===== src/rtl/retire_pkg.sv =====
// retire_pkg: shared types, widths and helpers for the commit stage.
//   - W (retire width) is 4 and PHYS_REGS (physical registers) is 64.
//   - rob_entry_t : one ROB head-window entry (ROB_ENTRY).
//   - rob_idx_t   : ROB index (ROB_IDX), addr_t : fetch address (ADDR).
//   - retire_state_t : commit FSM states.
//   - is_mispred() : branch outcome disagrees with the prediction.
package retire_pkg;

  localparam int W          = 4;
  localparam int PHYS_REGS  = 64;

  localparam int ARCH_COUNT = 32;
  localparam int ARW        = $clog2(ARCH_COUNT);
  localparam int PRW        = (PHYS_REGS > 1) ? $clog2(PHYS_REGS) : 1;
  localparam int ROB_IDX_W  = 5;
  localparam int ADDR_W     = 32;
  localparam int CNTW       = $clog2(W + 1);
  localparam int SLW        = (W > 1) ? $clog2(W) : 1;

  typedef logic [ADDR_W-1:0]    addr_t;
  typedef logic [ROB_IDX_W-1:0] rob_idx_t;

  typedef struct packed {
    logic           complete;
    logic           halt;
    logic           branch;
    logic           pred_taken;
    logic           branch_taken;
    addr_t          pc;
    addr_t          pred_target;
    addr_t          branch_target;
    logic [ARW-1:0] arch_rd;
    logic [PRW-1:0] phys_rd;
    logic [PRW-1:0] prev_phys_rd;
    rob_idx_t       rob_idx;
  } rob_entry_t;

  typedef enum logic [1:0] {
    RS_RUN,
    RS_RECOVER,
    RS_HALTED
  } retire_state_t;

  // A taken branch also mispredicts when it went to a different target.
  function automatic logic is_mispred(input rob_entry_t e);
    return e.branch &&
           ((e.pred_taken != e.branch_taken) ||
            (e.branch_taken && (e.pred_target != e.branch_target)));
  endfunction

endpackage


===== src/rtl/retire_scan.sv =====
// retire_scan: combinational in-order scan of the ROB head window.
//   Slot W-1 is the oldest. The scan retires consecutive valid+complete
//   slots and stops after a mispredicted branch or a halt (both of which
//   retire themselves), or at the first slot that cannot retire.
// Ports:
//   head_entries / head_valids : ROB head window
//   retire_mask                : slots that retire this cycle
//   retire_cnt                 : number of retiring slots
//   mispred_slot/mispred_valid : the retiring mispredicted branch, if any
//   halt_hit                   : a halt retires this cycle
module retire_scan
  import retire_pkg::*;
(
  input  rob_entry_t [W-1:0] head_entries,
  input  logic [W-1:0]       head_valids,
  output logic [W-1:0]       retire_mask,
  output logic [CNTW-1:0]    retire_cnt,
  output logic [SLW-1:0]     mispred_slot,
  output logic               mispred_valid,
  output logic               halt_hit
);

  logic stop;
  logic unused_fields;

  // NOTE: every variable gets a default before the loop; a path that leaves
  // one unassigned would infer a latch.
  always_comb begin
    retire_mask   = '0;
    retire_cnt    = '0;
    mispred_slot  = '0;
    mispred_valid = 1'b0;
    halt_hit      = 1'b0;
    stop          = 1'b0;
    for (int i = W - 1; i >= 0; i--) begin
      if (!stop) begin
        if (head_valids[i] && head_entries[i].complete) begin
          retire_mask[i] = 1'b1;
          retire_cnt     = retire_cnt + CNTW'(1);
          if (is_mispred(head_entries[i])) begin
            mispred_valid = 1'b1;
            mispred_slot  = SLW'(i);
            stop          = 1'b1;
          end
          if (head_entries[i].halt) begin
            halt_hit = 1'b1;
            stop     = 1'b1;
          end
        end else begin
          stop = 1'b1;
        end
      end
    end
  end

  // Payload fields are consumed by retire_ctrl, not by the scan.
  always_comb begin
    unused_fields = 1'b0;
    for (int i = 0; i < W; i++) begin
      unused_fields = unused_fields ^ (^{head_entries[i].pc, head_entries[i].arch_rd,
                                         head_entries[i].phys_rd, head_entries[i].prev_phys_rd,
                                         head_entries[i].rob_idx});
    end
  end

endmodule


===== src/rtl/retire_ctrl.sv =====
// retire_ctrl: commit stage between the ROB head window and the arch map,
//   freelist and fetch. Retires up to W in-order entries per cycle with
//   0-cycle latency, truncates at the first mispredicted branch, then blocks
//   retire for RECOVER_CYC cycles (RECOVER); a retired halt is sticky (HALTED).
// Ports:
//   clock, reset (synchronous, active-high)
//   head_entries / head_valids       : ROB head window (slot W-1 oldest)
//   rob_retire_cnt                   : entries popped from the ROB
//   rob_mispredict / rob_mispred_idx : flush younger than this ROB index
//   redirect_valid / redirect_pc     : fetch redirect
//   BPRecoverEN                      : map table precise->spec copy
//   Arch_Retire_EN/AR/Tnew_in        : arch map commit per slot
//   FL_RetireEN / FL_RetireReg       : freelist returns per slot
//   halted                           : sticky halt indication
// Build option RETIRE_PERF_EN adds perf_retired, perf_mispred, perf_stall.
module retire_ctrl
  import retire_pkg::*;
#(
  parameter int RECOVER_CYC = 2
) (
  input  logic                    clock,
  input  logic                    reset,
  input  rob_entry_t [W-1:0]      head_entries,
  input  logic [W-1:0]            head_valids,
  output logic [CNTW-1:0]         rob_retire_cnt,
  output logic                    rob_mispredict,
  output rob_idx_t                rob_mispred_idx,
  output logic                    redirect_valid,
  output addr_t                   redirect_pc,
  output logic                    BPRecoverEN,
  output logic [W-1:0]            Arch_Retire_EN,
  output logic [W-1:0][ARW-1:0]   Arch_Retire_AR,
  output logic [W-1:0][PRW-1:0]   Arch_Retire_Tnew_in,
  output logic [W-1:0]            FL_RetireEN,
  output logic [W-1:0][PRW-1:0]   FL_RetireReg,
  output logic                    halted
`ifdef RETIRE_PERF_EN
  ,
  output logic [63:0]             perf_retired,
  output logic [31:0]             perf_mispred,
  output logic [31:0]             perf_stall
`endif
);

  localparam int RCW = $clog2(RECOVER_CYC + 1);

  retire_state_t  state_q, state_d;
  logic [RCW-1:0] rcnt_q, rcnt_d;

  logic [W-1:0]    scan_mask;
  logic [CNTW-1:0] scan_cnt;
  logic [SLW-1:0]  scan_mp_slot;
  logic            scan_mp_valid;
  logic            scan_halt;
  rob_entry_t      mp_entry;

  retire_scan u_scan (
    .head_entries  (head_entries),
    .head_valids   (head_valids),
    .retire_mask   (scan_mask),
    .retire_cnt    (scan_cnt),
    .mispred_slot  (scan_mp_slot),
    .mispred_valid (scan_mp_valid),
    .halt_hit      (scan_halt)
  );

  assign mp_entry = head_entries[scan_mp_slot];

  always_comb begin
    state_d             = state_q;
    rcnt_d              = rcnt_q;
    rob_retire_cnt      = '0;
    rob_mispredict      = 1'b0;
    rob_mispred_idx     = '0;
    redirect_valid      = 1'b0;
    redirect_pc         = '0;
    BPRecoverEN         = 1'b0;
    Arch_Retire_EN      = '0;
    Arch_Retire_AR      = '0;
    Arch_Retire_Tnew_in = '0;
    FL_RetireEN         = '0;
    FL_RetireReg        = '0;
    halted              = 1'b0;
    // Outputs stay quiet during reset so the ROB never pops a stale window.
    if (!reset) begin
      unique case (state_q)
        RS_RUN: begin
          rob_retire_cnt = scan_cnt;
          for (int i = 0; i < W; i++) begin
            // r0 has no mapping to commit or physical register to free.
            if (scan_mask[i] && (head_entries[i].arch_rd != '0)) begin
              Arch_Retire_EN[i]      = 1'b1;
              Arch_Retire_AR[i]      = head_entries[i].arch_rd;
              Arch_Retire_Tnew_in[i] = head_entries[i].phys_rd;
              FL_RetireEN[i]         = 1'b1;
              FL_RetireReg[i]        = head_entries[i].prev_phys_rd;
            end
          end
          if (scan_mp_valid) begin
            rob_mispredict  = 1'b1;
            rob_mispred_idx = mp_entry.rob_idx;
            redirect_valid  = 1'b1;
            redirect_pc     = mp_entry.branch_taken ? mp_entry.branch_target
                                                    : mp_entry.pc + ADDR_W'(4);
            state_d         = RS_RECOVER;
            rcnt_d          = RCW'(RECOVER_CYC);
          end
          // A halt wins over recovery; the mispredict pulses above still fire.
          if (scan_halt) begin
            state_d = RS_HALTED;
          end
        end
        RS_RECOVER: begin
          // The copy waits one cycle so the branch's own commit lands first.
          BPRecoverEN = (rcnt_q == RCW'(RECOVER_CYC));
          rcnt_d      = rcnt_q - RCW'(1);
          if (rcnt_q == RCW'(1)) begin
            state_d = RS_RUN;
          end
        end
        RS_HALTED: begin
          halted = 1'b1;
        end
        default: begin
          state_d = RS_RUN;
        end
      endcase
    end
  end

  // NOTE: registers use non-blocking assignments so every flop samples the
  // pre-edge value of its _d input regardless of statement order.
  always_ff @(posedge clock) begin
    if (reset) begin
      state_q <= RS_RUN;
      rcnt_q  <= '0;
    end else begin
      state_q <= state_d;
      rcnt_q  <= rcnt_d;
    end
  end

`ifdef RETIRE_PERF_EN
  logic [63:0] perf_retired_q, perf_retired_d;
  logic [31:0] perf_mispred_q, perf_mispred_d;
  logic [31:0] perf_stall_q, perf_stall_d;

  always_comb begin
    perf_retired_d = perf_retired_q + 64'(rob_retire_cnt);
    perf_mispred_d = perf_mispred_q + 32'(rob_mispredict);
    perf_stall_d   = perf_stall_q;
    if ((state_q == RS_RUN) && head_valids[W-1] && (rob_retire_cnt == '0)) begin
      perf_stall_d = perf_stall_q + 32'd1;
    end
  end

  always_ff @(posedge clock) begin
    if (reset) begin
      perf_retired_q <= '0;
      perf_mispred_q <= '0;
      perf_stall_q   <= '0;
    end else begin
      perf_retired_q <= perf_retired_d;
      perf_mispred_q <= perf_mispred_d;
      perf_stall_q   <= perf_stall_d;
    end
  end

  assign perf_retired = perf_retired_q;
  assign perf_mispred = perf_mispred_q;
  assign perf_stall   = perf_stall_q;
`endif

endmodule

===== config.mk =====
export PLATFORM = ihp-sg13g2
export DESIGN_NAME = retire_ctrl
export DESIGN_NICKNAME = d
export VERILOG_FILES = /design/src/rtl/retire_pkg.sv /design/src/rtl/retire_scan.sv /design/src/rtl/retire_ctrl.sv
export SDC_FILE = /design/constraint.sdc
export NUM_CORES = 1
export LEC_CHECK = 0
export BUFFER_PORTS_ARGS = -buffer_cell sg13g2_buf_4
export CORE_AREA = 18 18 196 199
export DETAILED_ROUTE_END_ITERATION = 16
export DIE_AREA = 0 0 214 217
export PLACE_DENSITY = 0.67
export RECOVER_POWER = 25
export SLEW_MARGIN = 20
export SYNTH_ARGS = -nofsm -noshare
export SYNTH_HDL_FRONTEND = slang
export SYNTH_SLANG_ARGS = --single-unit

===== constraint.sdc =====
create_clock -name clock -period 3.5 [get_ports clock]
set_clock_uncertainty 0.2 [all_clocks]
set_input_delay 0.175 -clock clock [delete_from_list [all_inputs] [get_ports clock]]
set_output_delay 0.175 -clock clock [all_outputs]
set_load 0.02 [all_outputs]

# Word level (Yosys, flattened, before mapping)
# Index checks and enable logic that the tools add are counted.
[word_totals]
out_inout_bits = 120
in_bits = 498
reg_bits = 4
elab_cells = 157
[classes]
eq_ne = 15
reduce_logical = 28
order_cmp = 1
n_mux = 105
bitwise = 1
add_sub_neg = 5
[op_table]
columns = ["operator", "n"]
rows = [
  ["$bmux 123 s2", 1],
  ["$mux 32", 4],
  ["$ne 32x32->1", 4],
  ["$mux 119", 1],
  ["$mux 24", 4],
  ["$mux 1", 51],
  ["$mux 6", 8],
  ["$mux 20", 2],
  ["$mux 5", 7],
  ["$add 32x3->32 const B", 1],
  ["$mux 2", 15],
  ["$mux 3", 8],
  ["$reduce_bool 5->1", 4],
  ["$logic_and 1x1->1", 16],
  ["$mux 4", 2],
  ["$add 3x1->3 const B", 2],
  ["$pmux 2 s3", 1],
  ["$eq 2x1->1 const B", 2],
  ["$eq 2x2->1 const B", 2],
  ["$logic_or 1x1->1", 4],
  ["$ne 1x1->1", 4],
  ["$ne 2x2->1 const B", 2],
  ["$pmux 2 s2", 1],
  ["$lt 2x3->1 const B", 1],
  ["other kinds (8)", 8],
]

# Logic depth before layout (Yosys ltp)
# Gate-level depths: netlist of run 1.
[depth]
ltp_word = 22
ltp_mapped = 19
depth_no_buf = 13

# Cells and area by module
# From an unflattened synthesis of run 1, not the netlist that was laid out.
[unflattened]
cells_unflattened = 637
hier_area_um2 = 8897.7
[by_module_without_submodules]
columns = ["module", "cells_each", "seq_area_each_um2", "area_each_um2", "n_inst"]
rows = [
  ["retire_ctrl", 404, 196.0, 6031.0, 1],
  ["retire_scan", 233, 0.0, 2866.6, 1],
]

# Least setup slack after synthesis of run 1
# OpenSTA, ideal clock, no wires.
[synth_timing]
path_type = "input port to output port"
startpoint = "in head_entries[308] (netlist bit)"
endpoint = "out redirect_pc[31]"
path_slack_ps = 627
path_buffers = 2
path_stages = 15
t_required_ps = 3125
t_arrival_ps = 2498
path_cell_list = "xnor2_1 nand4_1 nor3_2 nand4_1 buf_4 a221oi_1 buf_8 nand4_1 a21o_1 a221oi_1 nand3_1 nor4_2 nand4_1 xnor2_1 o21ai_1"
[synth_between]
elab_chain_len = 20
word_cells_on_any_way = 34
classes_between = "add/sub (1); eq/ne (1); mux (29); reduce/logical (3)"
[synth_rtl]
columns = ["element", "line", "rtl"]
rows = [
  ["start: declaration", "retire_ctrl.sv:23", "input rob_entry_t [W-1:0] head_entries,"],
  ["$ne 32x32->1 (*)", "retire_pkg.sv:48", "(e.branch_taken && (e.pred_target != e.branch_target)));"],
  ["$logic_and 1x1->1 (*)", "retire_pkg.sv:48", ""],
  ["$logic_or 1x1->1 (*)", "retire_pkg.sv:47", "((e.pred_taken != e.branch_taken) ||"],
  ["$logic_and 1x1->1 (*)", "retire_pkg.sv:46", "return e.branch &&"],
  ["$mux 2", "retire_scan.sv:40", "if (is_mispred(head_entries[i])) begin"],
  ["$mux 2", "retire_scan.sv:37", "if (head_valids[i] && head_entries[i].complete) begin"],
  ["$mux 2", "retire_scan.sv:36", "if (!stop) begin"],
  ["$mux 2", "retire_scan.sv:40", ""],
  ["[... 4 more ...]", "n/a", ""],
  ["$mux 2", "retire_scan.sv:36", ""],
  ["$bmux 123 s2", "retire_ctrl.sv:67", "assign mp_entry = head_entries[scan_mp_slot];"],
  ["$mux 119 (not written as such)", "retire_ctrl.sv:67", ""],
  ["$add 32x3->32", "retire_ctrl.sv:104", ": mp_entry.pc + ADDR_W'(4);"],
  ["$mux 32", "retire_ctrl.sv:103", "redirect_pc = mp_entry.branch_taken ? mp_entry.branch_target"],
  ["$mux 32 (*)", "retire_ctrl.sv:99", "if (scan_mp_valid) begin"],
  ["$mux 32 (*)", "retire_ctrl.sv:86", "unique case (state_q)"],
  ["$mux 32 (*)", "retire_ctrl.sv:85", "if (!reset) begin"],
  ["end: declaration", "retire_ctrl.sv:29", "output addr_t redirect_pc,"],
]
# Mark *: on every way between the ends. The rest lies on a longest branch, timed or not. The select of a mux whose other input is x is not followed.

# Worst setup path in the final report of run 1
[layout_timing]
startpoint = "in head_entries[296] (netlist bit)"
endpoint = "out redirect_pc[31]"
# The elaborated chain is that of the path after synthesis.

==> impl_metrics.py, run 1 <==
metrics = {
    "global_route": {
        "grt_max_degree": 9,
        "grt_usage": 0.174,
        "overflow": 0,
        "grt_pass1_wl_um": 85900,
        "antenna_found_initial": 0,
        "first_global_vias": 9594,
    },
    "worst_setup_path": {
        "crit_chain": "buf_4, xnor2_1, nand4_1, nor3_2, nand4_1, a221oi_1, buf_1, nand4_1, a21o_1, a221oi_1, nand3_1, nor4_2, buf_2, nand4_1, xnor2_1, o21ai_1, buf_4",
        "worstPathRequired_ns": 3.12,
        "arrival_ns": 3.02,
        "worstPathMaxFanout": 8,
        "end_kind": "output port",
        "crit_path_start_kind": "input pin",
        "critPathKind": "in2out",
        "max_stage_delay_ns": 0.26,
        "cpMostUsedCell": "nand4_1",
        "r2r_slack_ns": 2.48,
        "cp_slowest_cell": "nand3_1",
    },
    "clock_tree": {
        "htree_num_levels": 1,
        "clock-sinks": 4,
        "numCtsBuffers": 3,
        "cts-root-buf": "buf_8",
        "clk_latency_ns": 0.12,
        "clk_pin_slew_ns": 0.02,
        "cts_tree": "built",
        "cts_buffer_depth": 2,
    },
    "die": {
        "die_w_um": 214,
        "io_pins": 618,
        "rows": 47,
        "start_util": 0.318,
        "taps": 0,
        "core_um2": 31600,
        "die_h_um": 217,
        "dieArea_um2": 46400,
    },
    "timing": {
        "drv_fanout": 0,
        "slew_headroom": 0.868,
        "clock.fmax_ghz": 0.294,
        "hold_violations": 0,
        "worst_pin_slew_ns": 0.331,
        "rsz0062_at_grt": "yes",
        "finalMaxSlewViolations": 0,
        "fin_crit_sh": 0.971,
        "period_needed_ns": 3.40,
        "final.setup.tns_ns": 0,
        "setup_viol": 0,
    },
    "route": {
        "via_per_inst": 6.03,
        "wl_metal2_um": 29200,
        "drc": 0,
        "routed-wl-metal4_um": 3770,
        "dr.pass1.iters": 5,
        "avgRoutedWirePerCell_um": 40.2,
        "ant_nets": 0,
        "num_vias": 9649,
        "drtIter0Drc": 737,
        "wl_metal3_um": 31300,
        "wirelength_um": 64400,
    },
    "power": {
        "p_per_area_nw_per_um2": 44.9,
        "p_leak_nw": 939,
        "max-vdd-ir-drop_uv": 909,
    },
    "job": {
        "maxCapViolCount": 0,
    },
    "logic_synthesis": {
        "ys.flop_type": "dfrbpq_1",
        "syn_avg_cell_area_um2": 10.5,
        "synth_cell_type_count": 35,
        "synth-warning-count": 1,
        "synthCells": 957,
        "netlist_area_um2": 10000,
        "ys_seq_elements": 4,
        "yosysSeqAreaShare": 0.0195,
    },
    "placed_design": {
        "io_buffer_count": 617,
        "hpwl_um": 59800,
        "gp_congestion": 0.665,
        "placed_cell_area_um2": 19100,
    },
    "worst_hold_path": {
        "min_path_type": "in2reg",
    },
    "finish": {
        "synthToLayoutAreaGrowth_pct": 90.2,
        "nets": 2100,
        "drive_above_1_share": 0.393,
        "antenna_cells": 0,
        "final_cell_area_um2": 19100,
    },
    "run_status": {
        "outcome": "finished, final reports clean",
    },
}
-- final timing paths --
kind,to,cells after the start,startpoint
setup reg to reg,state_q[0],5,state_q[1]
setup / recovery,redirect_pc[31],17,head_entries[296]
hold reg to reg,state_q[0],1,state_q[1]
hold / removal,rcnt_q[1],2,reset
-- cells by family (layout without fill, tap and decap cells) --
family	Yosys count	after routing	share of synthesized area
AOI/OAI and AO/OA	193	193	0.197
xor gates and xnor gates	150	150	0.217
buffers and inverters	106	746	0.0767
DFF	4	4	0.0195
muxes	32	32	0.0619
other	1	4	0.000724
and+or+nand+nor	471	471	0.427
-- layer usage --
layer   vias to the layer above  global-route usage  part of all wire
Metal5                        -                   0            0.0011
Metal4                        6              0.0105             0.059
Metal3                      428               0.297              0.49
Metal2                     4602               0.400              0.45
Metal1                     4613                   -                 -
-- flip-flops by register name, summed over array words and instances (netlist names) --
register	count
state_q	2
rcnt_q	2
-- final cells by class --
class / count / area (um^2)
clock buffer: 3 / 70.8
fill: 1865 / 12500
inverter: 34 / 185
multi-input combinational: 846 / 9080
sequential: 4 / 196
tie: 4 / 29.0
timing repair buffer: 709 / 9510
-- worst max-delay path, delay by kind of cell --
kind                   cells  cell delay (ns)
AND/OR/NAND/NOR            7             1.38
XOR/XNOR                   2             0.22
AO/OA/AOI/OAI              4             0.68
buffers and inverters      4             0.57
-- cells in the mapped netlist (30+ instances only) --
library cell  number  area (um^2)
and2_1           101          916
xnor2_1           93         1350
nand2_1           84          610
o21ai_1           74          671
buf_1             58          421
xor2_1            57          827
a21oi_1           53          481
nor2_1            53          385
nand3_1           48          435
nor3_1            37          336
inv_1             34          185
a22oi_1           32          347
nand4_1           32          348
mux2_1            30          544
-- cell usage in the layout (no fill, tap or decap), types with 5 or more instances in the layout --
master and instances:
nand3b_1 7, nand2b_1 29, nor4_2 5, buf_2 15, and3_1 6, nand4_1 32
a22oi_1 32, inv_1 34, mux2_1 30, or2_1 8, nor2_1 53, a21o_1 8
buf_1 96, nor2b_1 26, a21oi_1 53, and2_1 100, xnor2_1 93, nand3_1 48
nand2_1 83, nor4_1 23, a221oi_1 25, o21ai_1 74, buf_4 598, and4_1 6
nor3_1 36, xor2_1 57
-- stage by stage --
| step | hold WS, ns | worst slack [ns] | util | power (mW) | std cells |
|---|---|---|---|---|---|
| after floorplan | 0.0747 | 0.627 | - | 0.318 | 960 |
| after global routing | 0.0188 | -0.0770 | 0.605 | 0.901 | 1600 |
| after detailed placement | 0.116 | 0.0313 | 0.606 | 0.768 | 1595 |
| after global placement | 0.102 | 0.0956 | 0.606 | 0.761 | 1595 |
| final | 0.0205 | 0.101 | 0.605 | 0.857 | 1600 |
| after CTS | 0.0127 | 0.0183 | 0.608 | 0.852 | 1598 |
-- power by group --
group	switching [mW]	internal (mW)	total, mW
clock network	0.0184	0.0627	0.0816
registers	0.00172	0.0655	0.0672
logic	0.289	0.419	0.708
total	0.309	0.547	0.857
-- timing repair --
action	CTS	global route
resized for setup	0	10
endpoints found under the setup margin	0	32
hold buffers	0	0
setup buffers	0	2
No activity file was read; power rests on OpenSTA's default activity.
==> run 2: changes to the inputs <==
RECOVER_POWER = not set   (was 25)
==> impl_metrics.py, run 2 (same netlist as run 1, synthesis figures left out) <==
metrics = {
    "finish": {
        "mostFrequentLayoutCells": "619 x buf_4, 100 x and2_1, 93 x xnor2_1, 83 x nand2_1, 75 x buf_1",
        "layout.cells.non_filler": 1600,
        "final_util": 0.609,
        "antenna_cells": 0,
        "nets": 2100,
        "synthToLayoutAreaGrowth_pct": 91.7,
        "drive_above_1_share": 0.406,
        "layout_commonest_cell": "buf_4",
        "largest_registers": "rcnt_q x2, state_q x2",
    },
    "route": {
        "wl_metal3_um": 31200,
        "drc": 0,
        "wl_metal2_um": 29300,
        "wirelength_um": 64400,
        "dr.pass1.iters": 4,
        "via_per_inst": 6.06,
        "avgRoutedWirePerCell_um": 40.3,
        "routed-wl-metal4_um": 3860,
        "num_vias": 9698,
        "ant_nets": 0,
        "drtIter0Drc": 762,
    },
    "die": {
        "start_util": 0.318,
        "die_w_um": 214,
        "dieArea_um2": 46400,
        "die_h_um": 217,
        "core_um2": 31600,
        "io_pins": 618,
        "rows": 47,
        "taps": 0,
    },
    "worst_hold_path": {
        "worstHoldStart": "reset",
        "hold_depth": 2,
        "min_to": "rcnt_q[1]",
        "min_path_type": "in2reg",
    },
    "timing": {
        "setup_viol": 0,
        "rsz0062_at_grt": "yes",
        "finalMaxSlewViolations": 0,
        "timing.hold.ws_ns": 0.0212,
        "final.setup.tns_ns": 0,
        "slew_headroom": 0.866,
        "worst_pin_slew_ns": 0.337,
        "clock.fmax_ghz": 0.296,
        "period_needed_ns": 3.38,
        "fin_crit_sh": 0.965,
        "hold_violations": 0,
        "drv_fanout": 0,
    },
    "clock_tree": {
        "clk_latency_ns": 0.12,
        "cts_buffer_depth": 2,
        "clock-sinks": 4,
        "cts_tree": "built",
        "clk_pin_slew_ns": 0.02,
        "htree_num_levels": 1,
        "cts-root-buf": "buf_8",
        "numCtsBuffers": 3,
    },
    "worst_setup_path": {
        "r2r_end": "state_q[0]",
        "critPathKind": "in2out",
        "reg2reg_from": "state_q[1]",
        "crit_path_start_kind": "input pin",
        "worstPathMaxFanout": 8,
        "arrival_ns": 3.00,
        "end_kind": "output port",
        "r2r_slack_ns": 2.48,
        "worstPathRequired_ns": 3.12,
        "ff2ff_path_depth": 5,
    },
    "global_route": {
        "overflow": 0,
        "antenna_found_initial": 0,
        "grt_pass1_wl_um": 85900,
        "grt_max_degree": 9,
        "first_global_vias": 9594,
        "grt_usage": 0.174,
    },
    "power": {
        "p_leak_nw": 936,
        "max-vdd-ir-drop_uv": 997,
        "p_per_area_nw_per_um2": 44.8,
        "finalPower_mw": 0.862,
    },
    "job": {
        "maxCapViolCount": 0,
    },
    "placed_design": {
        "io_buffer_count": 617,
        "gp_congestion": 0.665,
        "numPlacedInstances": 1595,
        "hpwl_um": 59800,
    },
    "run_status": {
        "outcome": "finished, final reports clean",
    },
}
-- run 2: cell types whose count changed in the layout (fill, tap and decap cells not counted) --
cell / before / now
buf_1: 96 / 75
buf_4: 598 / 619
-- run 2: final cells by class --
class	count	area, um^2
Clock buffer	3	70.8
Fill cell	1847	12300
Inverter	34	185
Multi-Input combinational cell	846	9080
Sequential cell	4	196
Tie cell	4	29.0
Timing Repair Buffer	709	9670
-- run 2: worst max path at each step --
stage	startpoint	end	slack [ns]	cells past startpoint
CTS	head_entries[402]	redirect_pc[19]	0.02	18
finish	head_entries[296]	redirect_pc[19]	0.12	16
floorplan	head_entries[308]	redirect_pc[31]	0.63	15
detailed placement	head_entries[402]	redirect_pc[19]	0.03	18
global route	head_entries[402]	redirect_pc[4]	-0.08	19
global placement	head_entries[402]	redirect_pc[0]	0.1	20
-- run 2: stage by stage --
step	worst slack [ns]	instance area [um^2]
final	0.122	19200
after global routing	-0.0770	19200
after CTS	0.0183	19200
after detailed placement	0.0313	19100
after global placement	0.0956	19100
after floorplan	0.627	10100
-- run 2: what timing repair did --
item / CTS / global route
resized for setup: 0 / 10
setup buffers: 0 / 2
hold buffers: 0 / 0
setup endpoints to repair: 0 / 32
-- run 2: metal layers --
metal   track usage  share of wire  vias up
Metal1            -              -     4613
Metal2        0.400           0.45     4612
Metal3        0.297           0.48      463
Metal4       0.0105          0.060       10
Metal5            0         0.0014        -
-- run 2: power breakdown --
| group | switching (mW) | internal, mW |
|---|---|---|
| sequential | 0.00175 | 0.0655 |
| clock | 0.0183 | 0.0627 |
| combinational | 0.290 | 0.423 |
| total | 0.310 | 0.551 |
-- run 2: critical path, stage by stage --
cell and delay [ns]:
buf_4 0.08, xnor2_1 0.09, nand4_1 0.24, nor3_2 0.21, nand4_1 0.18, buf_1 0.15
nand2_1 0.12, nand2b_1 0.20, nor4_1 0.29, a21oi_1 0.19, nor2b_1 0.18, buf_1 0.20
nand2_1 0.21, buf_4 0.15, o21ai_1 0.17, buf_4 0.16
==> run 3: changes to the inputs <==
ABC_AREA = 1   (was not set)
CORE_AREA = 18 18 192 195   (was 18 18 196 199)
DIE_AREA = 0 0 210 213   (was 0 0 214 217)
PLACE_DENSITY = 0.72   (was 0.67)
==> impl_metrics.py, run 3 <==
metrics = {
    "run_status": {
        "outcome": "finished, violations left",
        "violations": "setup timing",
    },
    "finish": {
        "drive_above_1_share": 0.382,
        "layout.cells.non_filler": 1906,
        "layout_commonest_cell": "buf_4",
        "final_util": 0.686,
        "regArea_um2": 196,
        "fillers": 1719,
        "antenna_cells": 0,
        "nets": 2406,
        "largest_registers": "rcnt_q x2, state_q x2",
        "multiInputGateArea_um2": 8920,
        "synthToLayoutAreaGrowth_pct": 96.9,
        "mostFrequentLayoutCells": "609 x buf_4, 165 x inv_1, 148 x buf_1, 128 x nand2_1, 121 x a21oi_1",
    },
    "timing": {
        "fin_crit_sh": 1.05,
        "timing.final.ws_setup_ns": -0.173,
        "slew_headroom": 0.870,
        "clock.fmax_ghz": 0.272,
        "setup_viol": 9,
        "drv_fanout": 0,
        "hold_violations": 0,
        "timing.hold.ws_ns": 0.0292,
        "rsz0062_at_grt": "yes",
        "worst_pin_slew_ns": 0.327,
        "period_needed_ns": 3.67,
        "finalMaxSlewViolations": 0,
    },
    "clock_tree": {
        "cts-root-buf": "buf_8",
        "clock-sinks": 4,
        "numCtsBuffers": 3,
        "cts_tree": "built",
        "cts_buffer_depth": 2,
        "clk_latency_ns": 0.12,
        "htree_num_levels": 1,
        "clk_pin_slew_ns": 0.02,
        "hold_buffers": 0,
    },
    "logic_synthesis": {
        "yosysTopAreaCellShare": 0.107,
        "synthSimpleGateAreaFrac": 0.442,
        "yosys-top-cells-count": "165 x inv_1, 143 x nand2_1, 124 x a21oi_1",
        "syn_avg_cell_area_um2": 8.95,
        "synth_xor_area_frac": 0.101,
        "synth_compound_gate_area_share": 0.285,
        "synth-warning-count": 1,
        "synth_cell_type_count": 33,
        "synthCells": 1175,
        "ys_seq_elements": 4,
        "synth_top_area_cell": "a21oi_1",
        "yosysSeqAreaShare": 0.0186,
        "netlist_area_um2": 10500,
        "synth_area_leaders": "a21oi_1 11%, nand2_1 9.9%, o21ai_1 9.4%",
        "yosys.cell_count.top_type": "inv_1",
        "synth_comb_area_leader": "simple AND/OR/NAND/NOR gates",
        "ys.flop_type": "dfrbpq_1",
        "synth_mux_area_frac": 0.00517,
    },
    "power": {
        "p_int_mw": 0.584,
        "p_leak_nw": 774,
        "p_per_area_nw_per_um2": 45.8,
        "power_frac_seq": 0.072,
        "p_clk_frac": 0.085,
        "p_comb_frac": 0.843,
        "p_sw_mw": 0.365,
        "p_sw_frac": 0.384,
        "max-vdd-ir-drop_uv": 1250,
        "finalPower_mw": 0.949,
    },
    "global_route": {
        "antenna_found_initial": 0,
        "overflow": 0,
        "grt_pass1_wl_um": 86100,
        "grt_max_degree": 9,
        "grt_usage": 0.178,
        "first_global_vias": 10800,
    },
    "route": {
        "num_vias": 10800,
        "drc": 0,
        "wirelength_um": 62900,
        "dr.pass1.iters": 5,
        "drtIter0Drc": 729,
        "via_per_inst": 5.65,
        "avgRoutedWirePerCell_um": 33.0,
        "ant_nets": 0,
    },
    "worst_setup_path": {
        "worstPathRequired_ns": 3.12,
        "ff2ff_path_depth": 5,
        "end_kind": "output port",
        "worstPathMaxFanout": 8,
        "r2r_slack_ns": 2.48,
        "crit_path_start_kind": "input pin",
        "critPathKind": "in2out",
        "reg2reg_from": "state_q[0]",
        "r2r_end": "state_q[0]",
        "arrival_ns": 3.30,
    },
    "worst_hold_path": {
        "min_path_type": "in2reg",
        "min_to": "rcnt_q[1]",
        "worstHoldStart": "reset",
        "hold_depth": 2,
    },
    "die": {
        "die_h_um": 213,
        "io_pins": 618,
        "core_um2": 30200,
        "taps": 0,
        "die_w_um": 210,
        "rows": 46,
        "start_util": 0.348,
        "dieArea_um2": 44700,
    },
    "job": {
        "maxCapViolCount": 0,
    },
    "placed_design": {
        "hpwl_um": 58100,
        "numPlacedInstances": 1882,
        "pre_cts_ws_ns": -0.123,
        "io_buffer_count": 617,
        "gp_congestion": 0.670,
    },
}
-- run 3: metrics by stage --
step                      instance area [um^2]  setup TNS (ns)
after detailed placement                 20200          -0.701
after CTS                                20500         -0.0410
after global routing                     20700           -3.46
final                                    20700          -0.941
after global placement                   20200          -0.237
after floorplan                          10500         -0.0808
-- run 3: worst max-delay path by stage --
stage | endpoint | cells past startpoint | from | slack [ns]
after floorplan | redirect_pc[28] | 31 | head_entries[410] | -0.07
after global placement | redirect_pc[31] | 29 | head_entries[408] | -0.07
after detailed placement | redirect_pc[28] | 29 | head_entries[166] | -0.12
after CTS | redirect_pc[28] | 27 | head_entries[160] | -0.02
after global routing | redirect_pc[28] | 34 | head_entries[437] | -0.42
final | redirect_pc[28] | 27 | head_entries[192] | -0.17
-- run 3: routing by layer --
metal | global-route usage | wire, um | vias to the layer above
Metal3 | 0.301 | 29400 | 405
Metal4 | 0.0107 | 3310 | 2
Metal5 | 0 | 5 | -
Metal1 | - | - | 5300
Metal2 | 0.416 | 30200 | 5058
-- run 3: critical path, cell delays in order --
cell      delay [ns]
buf_8           0.06
xnor2_1         0.16
nand4_1         0.22
nor4_2          0.20
a21oi_2         0.14
nand3_1         0.10
buf_1           0.08
buf_2           0.12
nand3_1         0.09
nand3_1         0.07
nand2_2         0.07
nor2_2          0.08
nand4_1         0.09
buf_2           0.10
nor3_2          0.08
nand4_1         0.20
nor3_2          0.11
nand4_1         0.12
buf_4           0.12
nor3_2          0.08
nand4_1         0.18
nor3_2          0.14
nand2_2         0.08
o21ai_1         0.10
nand3b_1        0.13
a21oi_1         0.09
buf_4           0.12
-- run 3: logic make-up (layout without fill, tap and decap cells) --
| family | Yosys count | after routing |
|---|---|---|
| buf+inv | 247 | 975 |
| simple gates | 541 | 541 |
| compound gates | 306 | 306 |
| flops | 4 | 4 |
| other cells | 1 | 4 |
| xor+xnor | 73 | 73 |
| mux | 3 | 3 |
-- run 3: power groups by stage --
stage | clock [mW] | sequential, mW | combinational (mW)
CTS | 0.0806 | 0.0683 | 0.781
finish | 0.0805 | 0.0684 | 0.800
global route | 0.0831 | 0.0687 | 0.853
global placement | 0 | 0.0687 | 0.761
floorplan | 0 | 0.0682 | 0.294
detailed placement | 0 | 0.0687 | 0.766
-- run 3: final cells by class --
cell class | count | area share
tie cells | 4 | 0.00140
multi-input cells | 923 | 0.431
clock buffers | 3 | 0.00342
flip-flops and latches | 4 | 0.00946
repair buffers | 792 | 0.505
inverters | 180 | 0.0500
-- run 3: repair_timing --
action | CTS | global route
setup endpoints to repair | 7 | 13
hold endpoints to repair | 0 | 0
gates resized for setup | 33 | 27
pin swaps | 16 | 26
setup buffers | 14 | 10
